<file path="config.mk">
export PLATFORM = asap7
export DESIGN_NAME = debounce_filter
export DESIGN_NICKNAME = d
export VERILOG_FILES = /design/src/rtl/debounce_filter.sv
export SDC_FILE = /design/constraint.sdc
export NUM_CORES = 1
export LEC_CHECK = 0
export ABC_CLOCK_PERIOD_IN_PS = 468
export BUFFER_PORTS_ARGS = -buffer_cell BUFx2_ASAP7_75t_R
export CAP_MARGIN = 25
export CORE_MARGIN = 0.5
export CORE_UTILIZATION = 55
export CORNER = TC
export CTS_CLUSTER_DIAMETER = 20
export DETAILED_ROUTE_END_ITERATION = 7
export HOLD_SLACK_MARGIN = 3.0
export PLACE_DENSITY_LB_ADDON = 0.3
export SLEW_MARGIN = 15
export SYNTH_ARGS = -nofsm -noshare
export SYNTH_HDL_FRONTEND = slang
export SYNTH_SLANG_ARGS = --single-unit
</file>
<file path="constraint.sdc">
# times in ps, capacitances in fF
create_clock -name clock -period 468 [get_ports clock]
set_clock_uncertainty 5 [all_clocks]
set_input_delay 93.6 -clock clock [delete_from_list [all_inputs] [get_ports clock]]
set_output_delay 93.6 -clock clock [all_outputs]
set_load 1 [all_outputs]
</file>
<file path="src/rtl/debounce_filter.sv">
// debounce_filter: per-channel digital debounce for slow level inputs.
// Each channel must see DEPTH consecutive sampled edges at a new level before
// its filtered output follows; a single sample at the old level restarts the
// count. rise/fall are registered one-clock pulses that line up with the new
// sig_out value.
// Optional feature: define DEBOUNCE_SYNC_EN to put a 2-flop synchroniser in
// front of every channel. It runs on every clock and adds 2 clocks of latency.
module debounce_filter #(
  parameter int CH    = 4,
  parameter int DEPTH = 4,
  parameter int CW    = $clog2(DEPTH)
) (
  input  logic          clock,
  input  logic          reset,
  input  logic          sample_en,
  input  logic [CH-1:0] sig_in,
  output logic [CH-1:0] sig_out,
  output logic [CH-1:0] rise,
  output logic [CH-1:0] fall
);

  localparam logic [CW-1:0] CNT_LAST = CW'(DEPTH - 1);
  localparam logic [CW-1:0] CNT_ONE  = CW'(1);

  logic [CH-1:0]         samp;
  logic [CH-1:0][CW-1:0] cnt_q, cnt_d;
  logic [CH-1:0]         sig_out_q, sig_out_d;
  logic [CH-1:0]         rise_q, rise_d;
  logic [CH-1:0]         fall_q, fall_d;

`ifdef DEBOUNCE_SYNC_EN
  logic [CH-1:0] sync1_q, sync1_d;
  logic [CH-1:0] sync2_q, sync2_d;

  // Synchroniser next-state: a plain two-stage shift of the raw inputs.
  always_comb begin
    sync1_d = sig_in;
    sync2_d = sync1_q;
  end

  // Synchroniser flops run every clock, independent of the sampling strobe.
  always_ff @(posedge clock or posedge reset) begin
    if (reset) begin
      sync1_q <= '0;
      sync2_q <= '0;
    end else begin
      sync1_q <= sync1_d;
      sync2_q <= sync2_d;
    end
  end

  assign samp = sync2_q;
`else
  assign samp = sig_in;
`endif

  // Per-channel count/accept decision; channels never interact.
  always_comb begin
    cnt_d     = cnt_q;
    sig_out_d = sig_out_q;
    rise_d    = '0;
    fall_d    = '0;
    for (int i = 0; i < CH; i++) begin
      if (sample_en) begin
        if (samp[i] == sig_out_q[i]) begin
          cnt_d[i] = '0;
        end else if (cnt_q[i] == CNT_LAST) begin
          // DEPTH-th consecutive sample at the new level: accept it.
          sig_out_d[i] = samp[i];
          cnt_d[i]     = '0;
          rise_d[i]    = samp[i];
          fall_d[i]    = ~samp[i];
        end else begin
          cnt_d[i] = cnt_q[i] + CNT_ONE;
        end
      end
    end
  end

  // Filter state and edge pulses, all cleared asynchronously by reset.
  always_ff @(posedge clock or posedge reset) begin
    if (reset) begin
      cnt_q     <= '0;
      sig_out_q <= '0;
      rise_q    <= '0;
      fall_q    <= '0;
    end else begin
      cnt_q     <= cnt_d;
      sig_out_q <= sig_out_d;
      rise_q    <= rise_d;
      fall_q    <= fall_d;
    end
  end

  assign sig_out = sig_out_q;
  assign rise    = rise_q;
  assign fall    = fall_q;

endmodule

</file>
==> flow_summary.yaml, run 1 <==
run_status:
  status: "finished clean"
clock_tree:
  cts_hold_buf: 0
  cts_buffers: 3
  clock_sinks: 20
  cts.path.max_buffers: 2
  cts_resized: 0
  path_clk_slew_ps: 31
  insertion_delay_ps: 45
  postCtsSetupRepairBufs: 0
  cts_htree_levels: 1
  clockRootBuffer: "BUFx2"
  cts_tree: "built"
yosys:
  synth_top_cells_by_count: "INVx1, DFFASRHQNx1, AND3x1, OA21x2, OR3x1"
  synth-main-ff-cell: "DFFASRHQNx1"
  synth_most_common_cell: "INVx1"
  ys_seq_elements: 20
  ys_types: 15
  synth_top_area_frac: 0.523
  yosysSeqAreaShare: 0.523
  synth_top_area_cell: "DFFASRHQNx1"
  ys_top_cells_by_area: "DFFASRHQNx1, INVx1, OA21x2"
  syn_area_um2: 14.5
  syn_area_per_cell_um2: 0.148
  async_reset_ff_frac: 1.00
  synth_warnings: 1
  synthCells: 98
timing:
  fin_crit_sh: 0.560
  rsz0062_at_grt: "false"
  fin_ws_ps: 206
  tightest_slew_ps: 169
  slew_headroom: 0.471
  slew_violations: 0
  finalSetupViolations: 0
  finalHoldViolations: 0
  fin_tns_setup_ps: 0
  period_needed_ps: 262
  fmax_mhz: 3810
critical_path:
  worstReg2RegStart: "cnt_q[0]"
  critPathSlowestCell: "DFFASRHQNx1"
  slowest_delay_ps: 77
  path_delay_family: "flip-flops"
  r2r_cells: 3
  crit_fanout: 4
  critical_path_buf_inv_count: 2
  endpoint_kind: "output pin"
  cp_cell_sequence: "INVx1 -> BUFx2"
  cp-start-kind: "flop"
  worstSetupPathType: "reg -> out"
  required_ps: 369
  rrSetupSlack_ps: 285
  r2r_end: "rise[0]"
  cp.arrival_ps: 164
  worst-path-stages: 2
drt:
  dr.pass1.iters: 2
  routed_wl_um: 208
  route.detailed.drc: 0
  vias_per_cell: 5.70
  drt_iter0_drc: 33
  ant_nets: 0
  wl_m3_um: 112
  route.m4.wl_um: 11
  drt-m2-wl_um: 71
  vias: 975
  detail_route.wl_per_cell_um: 1.22
placement:
  io_buffer_count: 18
  gp_congestion: 0.486
  place_inst: 168
  pre_cts_slack_ps: 220
  post-dp-hpwl_um: 159
floorplanning:
  start_util: 0.587
  io_pins: 19
  fp.dieW_um: 6.13
  fp.dieArea_um2: 37.6
  die_h_um: 6.13
  placementRows: 18
  core_area_um2: 24.7
pwr:
  powerDensity_nw_per_um2: 10100
  p_leak_nw: 10.3
  power.total_mw: 0.175
  vdd_ir_drop_max_v: 0.00379
finish:
  drive_above_1_share: 0.252
  finalNonFillerCells: 171
  nets: 144
  syn_to_final_growth_pct: 19.3
  final-seq-area_um2: 7.58
  fillers: 124
  antennaDiodeCount: 0
  multi_input_area_um2: 5.02
hold_path:
  hold_path.class: "in -> reg"
  whs_path_depth: 2
  min_from: "sig_in[2]"
  holdPathEnd: "rise[2]"
grt:
  grt.total_usage: 0.0761
  overflow: 0
  grt_pass1_vias: 900
  grt_pass1_wl_um: 347
  grt_max_degree: 21
flow_run:
  maxCapViolations: 0
## cell families after synthesis
| family | after synthesis | share of synthesized area |
|---|---|---|
| buf+inv | 29 | 0.128 |
| other cells | 1 | 0.00302 |
| compound gates | 20 | 0.145 |
| flops | 20 | 0.523 |
| xor+xnor | 4 | 0.0443 |
| simple gates | 24 | 0.157 |
## layer usage
metal	share of wire	GRT usage	vias to the layer above
M1	-	-	374
M2	0.34	0.166	531
M3	0.54	0.152	53
M7	0	0	-
M5	0.063	0.0512	0
M4	0.053	0.00947	17
M6	0	0	0
## state kept, by name, indices dropped and copies added, names as in the netlist
signal,cells
sig_out,4
fall,4
rise,4
cnt_q,8
## metrics by stage
| step | utilization | cell area [µm²] | hold WS [ps] |
|---|---|---|---|
| after floorplan | - | 15.3 | 59.4 |
| after global placement | 0.692 | 17.1 | 62.2 |
| after detailed placement | 0.692 | 17.1 | 62.5 |
| after CTS | 0.701 | 17.3 | 56.8 |
| after global routing | 0.701 | 17.3 | 54.6 |
| final | 0.701 | 17.3 | 57.6 |
## power breakdown
part / internal (mW) / switching (mW)
clock: 0.00672 / 0.0142
combinational: 0.0387 / 0.0329
sequential: 0.0624 / 0.0205
total: 0.108 / 0.0676
## how the worst max path moves through the flow
stage                     from    endpoint  slack [ps]
CTS                 sig_out[0]  sig_out[0]         205
global placement     sample_en     fall[3]         224
detailed placement   sample_en     fall[3]         220
floorplan            sample_en    cnt_q[0]         265
global route        sig_out[2]  sig_out[2]         198
finish              sig_out[0]  sig_out[0]         206
## area by class of cell
type,count,share of cell area
inverter,26,0.0717
multi-input combinational,48,0.290
tie,20,0.0506
sequential,20,0.438
tap,36,0.0607
clock buffer,3,0.0126
timing repair buffer,18,0.0759
## layout by cell type, fill, tap and decap left out
| cell | synthesis | layout |
|---|---|---|
| OA21x2 | 8 | 8 |
| AOI21x1 | 4 | 4 |
| TIEHIx1 | 1 | 20 |
| OAI21x1 | 4 | 4 |
| OR3x1 | 8 | 8 |
| XOR2x2 | 4 | 4 |
| OR4x1 | 4 | 4 |
| DFFASRHQNx1 | 20 | 20 |
| OR5x1 | 4 | 4 |
| AND3x1 | 8 | 8 |
| INVx8 | 1 | 1 |
| BUFx2 | 0 | 21 |
| INVx1 | 25 | 25 |
| AO21x1 | 4 | 4 |
No activity file was read; power rests on OpenSTA's default activity.
==> run 2, diff against run 1 <==
- ABC_CLOCK_PERIOD_IN_PS: 468 -> 210
- CORE_UTILIZATION: 55 -> 50
- clock period: 468 -> 210 ps (I/O delays scaled with it)
==> run 2 against run 1 <==
  * Final area up 5.0%
  * Register-to-register slack worse by 260 ps
  * Global-route usage down 0.82 points
  * Non-clock buffer count up 9
  * Worst hold slack worse by 49 ps
  * Combinational power rose to 2.6 times the previous value
  * Core utilization down 3.2 points
  * First-iteration DRC count up 58%
  * Cell count up 7.0%
  * Critical path depth unchanged
  * Via count up 2.5%
  * Critical path type unchanged
  * Critical endpoint unchanged
  * Largest power group is now combinational logic
  * Highest routed layer unchanged
==> flow_summary.yaml, run 2 (synthesis results as in run 1) <==
run_status:
  status: "finished clean"
finish:
  drive_above_1_share: 0.303
  final_area_um2: 18.2
  antennaDiodeCount: 0
  final_cell_mix: "INVx1, BUFx2, DFFASRHQNx1, TIEHIx1"
  largest_reg_flops: 8
  utilization: 0.669
  max_flop_register: "cnt_q"
  syn_to_final_growth_pct: 25.2
  finalNonFillerCells: 183
  nets: 153
floorplanning:
  start_util: 0.534
  fp.dieW_um: 6.38
  core_area_um2: 27.1
  die_h_um: 6.38
  fp.dieArea_um2: 40.7
  placementRows: 19
  io_pins: 19
placement:
  place_inst: 171
  io_buffer_count: 18
  post-dp-hpwl_um: 158
  gp_congestion: 0.479
  placed_cell_area_um2: 17.2
critical_path:
  endpoint_kind: "output pin"
  path_delay_family: "flip-flops"
  required_ps: 163
  rrSetupSlack_ps: 21
  cp_cell_sequence: "INVx1 -> BUFx2"
  critical_path_buf_inv_count: 2
  worstReg2RegStart: "sig_out[3]"
  cp-start-kind: "flop"
  crit_fanout: 2
  worstSetupPathType: "reg -> out"
  cp.arrival_ps: 154
  slowest_delay_ps: 69
  critPathSlowestCell: "DFFASRHQNx1"
  r2r_end: "cnt_q[6]"
  r2r_cells: 4
clock_tree:
  insertion_delay_ps: 48
  cts_resized: 0
  path_clk_slew_ps: 36
  cts_tree: "built"
  cts_htree_levels: 1
  clockRootBuffer: "BUFx2"
  cts.path.max_buffers: 2
  cts_buffers: 3
  clock_sinks: 20
drt:
  vias: 999
  drt-m2-wl_um: 73
  top_layer: "M5"
  ant_nets: 0
  route.m4.wl_um: 17
  routed_wl_um: 211
  vias_per_cell: 5.46
  dr.pass1.iters: 2
  detail_route.wl_per_cell_um: 1.15
  wl_m3_um: 111
  drt_iter0_drc: 52
  route.detailed.drc: 0
hold_path:
  hold_path.class: "in -> async"
pwr:
  vdd_ir_drop_max_v: 0.0102
  powerDensity_nw_per_um2: 22900
  p_leak_nw: 11.2
  power.total_mw: 0.416
timing:
  rsz0062_at_grt: "false"
  tightest_slew_ps: 86.2
  slew_headroom: 0.731
  finalSetupViolations: 0
  period_needed_ps: 201
  fin_tns_setup_ps: 0
  fin_crit_sh: 0.956
  slew_violations: 0
  finalHoldViolations: 0
  fmax_mhz: 4980
grt:
  grt_pass1_wl_um: 360
  grt.total_usage: 0.0678
  grt_max_degree: 21
  overflow: 0
  grt_pass1_vias: 898
flow_run:
  maxCapViolations: 0
[run 2: changes by cell type in the layout (fill, tap and decap cells not counted)]
cell / before / now
BUFx2: 21 / 25
BUFx3: 0 / 5
INVx3: 0 / 1
[run 2: worst max-delay path by stage]
stage / start / to / slack, ps / cells after the start
finish: sig_out[0] / sig_out[0] / 9 / 2
global route: sig_out[3] / sig_out[3] / 2 / 2
floorplan: sig_out[0] / cnt_q[0] / 40 / 3
global placement: sample_en / fall[2] / 17 / 4
detailed placement: sample_en / fall[0] / 13 / 4
CTS: sig_out[3] / sig_out[3] / 7 / 2
[run 2: stage by stage]
| stage | worst slack, ps | hold slack [ps] |
|---|---|---|
| after floorplan | 40.2 | 38.6 |
| after global placement | 17.0 | 60.7 |
| after detailed placement | 13.5 | 61.0 |
| after CTS | 6.57 | 8.72 |
| after global routing | 2.10 | 9.28 |
| final | 9.31 | 8.48 |
[run 2: area by class of cell]
class / instances / area, µm²
clock buffer: 3 / 0.219
tap: 38 / 1.11
inverter: 26 / 1.24
timing repair buffer: 27 / 2.04
sequential: 20 / 7.58
multi-input combinational: 48 / 5.02
fill: 131 / 9.00
clock inverter: 1 / 0.0729
tie: 20 / 0.875
[run 2: tightest hold or removal path: stages]
cell and delay [ps]:
BUFx2 15, INVx1 7, BUFx3 35
[run 2: power breakdown]
part / switching (mW) / total, mW / internal [mW]
clock network: 0.0360 / 0.0529 / 0.0168
logic: 0.0847 / 0.186 / 0.101
registers: 0.0380 / 0.177 / 0.139
[run 2: routing by layer]
layer	vias up	GRT usage
M2	528	0.150
M5	0	0.0358
M1	393	-
M3	63	0.132
M4	15	0.0194
M6	0	0
M7	-	0
[run 2: timing repair]
action	CTS	global route
setup buffers	4	0
hold buffers	4	0
endpoints found under the hold margin	4	0
setup endpoints to repair	4	0
==> run 3, diff against run 2 <==
- CORE_UTILIZATION: 50 -> 40
- CTS_BUF_LIST: default -> BUFx16f_ASAP7_75t_R
- TNS_END_PERCENT: default -> 100
==> run 3 against run 2 <==
  * Global-route usage fell by 1.1 points
  * Via count decreased by 2.8%
  * Sequential power up 5%
  * Die area up 21%
  * First-iteration DRC count down 62%
  * Sequential share of layout area decreased by 0.46 points
  * Non-clock buffer count is 8 lower
  * Critical path depth stayed put
  * Power grew 17%
  * Register-to-register slack improved by 12 ps
  * Clock power grew to 2.7 times the previous value
  * Cell count shrank 1.6%
  * Critical endpoint is now sig_out[1]
==> flow_summary.yaml, run 3 (synthesis results as in run 1) <==
floorplanning:
  core_area_um2: 35.3
  placementRows: 22
  io_pins: 19
  start_util: 0.411
  fp.dieW_um: 7.02
  die_h_um: 7.02
  fp.dieArea_um2: 49.3
drt:
  routed_wl_um: 205
  ant_nets: 0
  vias_per_cell: 5.39
  route.detailed.drc: 0
  vias: 971
  dr.pass1.iters: 2
  drt_iter0_drc: 20
  detail_route.wl_per_cell_um: 1.14
pwr:
  internal_power_mw: 0.326
  pwr-share-clk: 0.289
  swShare: 0.330
  p_seq_frac: 0.382
  p_leak_nw: 11.7
  power.total_mw: 0.487
  combPwrFrac: 0.329
  powerDensity_nw_per_um2: 26500
  vdd_ir_drop_max_v: 0.00816
  p_sw_mw: 0.161
finish:
  nets: 145
  drive_above_1_share: 0.257
  max_flop_register: "cnt_q"
  final_common_cell: "INVx1"
  largest_reg_flops: 8
  final_cell_mix: "INVx1, DFFASRHQNx1, TIEHIx1"
  syn_to_final_growth_pct: 26.7
  antennaDiodeCount: 0
clock_tree:
  clock_sinks: 20
  cts_buffers: 3
  cts.path.max_buffers: 2
  clockRootBuffer: "BUFx16f"
  path_clk_slew_ps: 11
  cts_resized: 0
  cts_tree: "built"
  cts_hold_buf: 0
  insertion_delay_ps: 37
  postCtsSetupRepairBufs: 0
  cts_htree_levels: 1
critical_path:
  cp.arrival_ps: 148
  critical_path_buf_inv_count: 2
  critPathSlowestCell: "DFFASRHQNx1"
  cp-start-kind: "flop"
  cp_cell_sequence: "INVx1 -> BUFx2"
  path_delay_family: "flip-flops"
  endpoint_kind: "output pin"
  required_ps: 163
  crit_fanout: 4
  worstSetupPathType: "reg -> out"
  slowest_delay_ps: 70
placement:
  gp_congestion: 0.472
  io_buffer_count: 18
  post-dp-hpwl_um: 154
  pre_cts_slack_ps: 13.7
grt:
  grt_pass1_vias: 938
  grt_max_degree: 21
  overflow: 0
  grt_pass1_wl_um: 354
  grt.total_usage: 0.0563
timing:
  period_needed_ps: 195
  slew_violations: 0
  fmax_mhz: 5140
  tightest_slew_ps: 84.2
  finalSetupViolations: 0
  finalHoldViolations: 0
  rsz0062_at_grt: "false"
  fin_tns_setup_ps: 0
  fin_ws_ps: 15.4
  fin_crit_sh: 0.927
  slew_headroom: 0.737
run_status:
  status: "finished clean"
hold_path:
  hold_path.class: "in -> reg"
flow_run:
  maxCapViolations: 0
-- run 3: cell types whose count changed in the layout (fill, tap and decap cells not counted) --
cell     delta
BUFx3       -4
INVx3       -1
BUFx2       -7
BUFx16f     +3
-- run 3: per-layer routing --
metal  GRT usage  routed length [µm]  up-vias
M7             0                   0        -
M6             0                   0        0
M5        0.0281                  10        0
M4        0.0188                  16       17
M3         0.123                 109       53
M2         0.106                  69      525
M1             -                   -      376
-- run 3: final timing paths --
path | slack [ps] | end | cells past startpoint | startpoint
min reg2reg | 63 | cnt_q[2] | 1 | cnt_q[2]
max in group asynchronous | 155 | cnt_q[6] | 3 | reset
max | 15 | sig_out[1] | 2 | sig_out[1]
min | 21 | rise[0] | 2 | sig_in[0]
max reg2reg | 33 | rise[2] | 3 | cnt_q[4]
min in group asynchronous | 29 | sig_out[0] | 3 | reset
-- run 3: power by group through the flow --
stage	Combinational (mW)	Clock [mW]	Sequential [mW]
final	0.160	0.141	0.186
after global routing	0.168	0.145	0.189
after global placement	0.156	0	0.185
after floorplan	0.137	0	0.181
after CTS	0.161	0.141	0.186
after detailed placement	0.160	0	0.187
-- run 3: final cells by class --
| class | count | area (µm²) |
|---|---|---|
| Fill cell | 182 | 16.9 |
| Inverter | 26 | 1.24 |
| Sequential cell | 20 | 7.58 |
| Clock buffer | 3 | 0.962 |
| Tap cell | 44 | 1.28 |
| Tie cell | 20 | 0.875 |
| Multi-Input combinational cell | 48 | 5.02 |
| Timing Repair Buffer | 19 | 1.40 |
-- run 3: per-stage QoR --
stage	hold slack, ps	cells	util	area (µm²)
6_report	20.7	180	0.520	18.4
5_1_grt	21.5	180	0.520	18.4
4_1_cts	22.0	180	0.520	18.4
3_5_place_dp	61.2	177	0.493	17.4
3_3_place_gp	60.8	177	0.493	17.4
2_1_floorplan	38.6	117	-	15.3
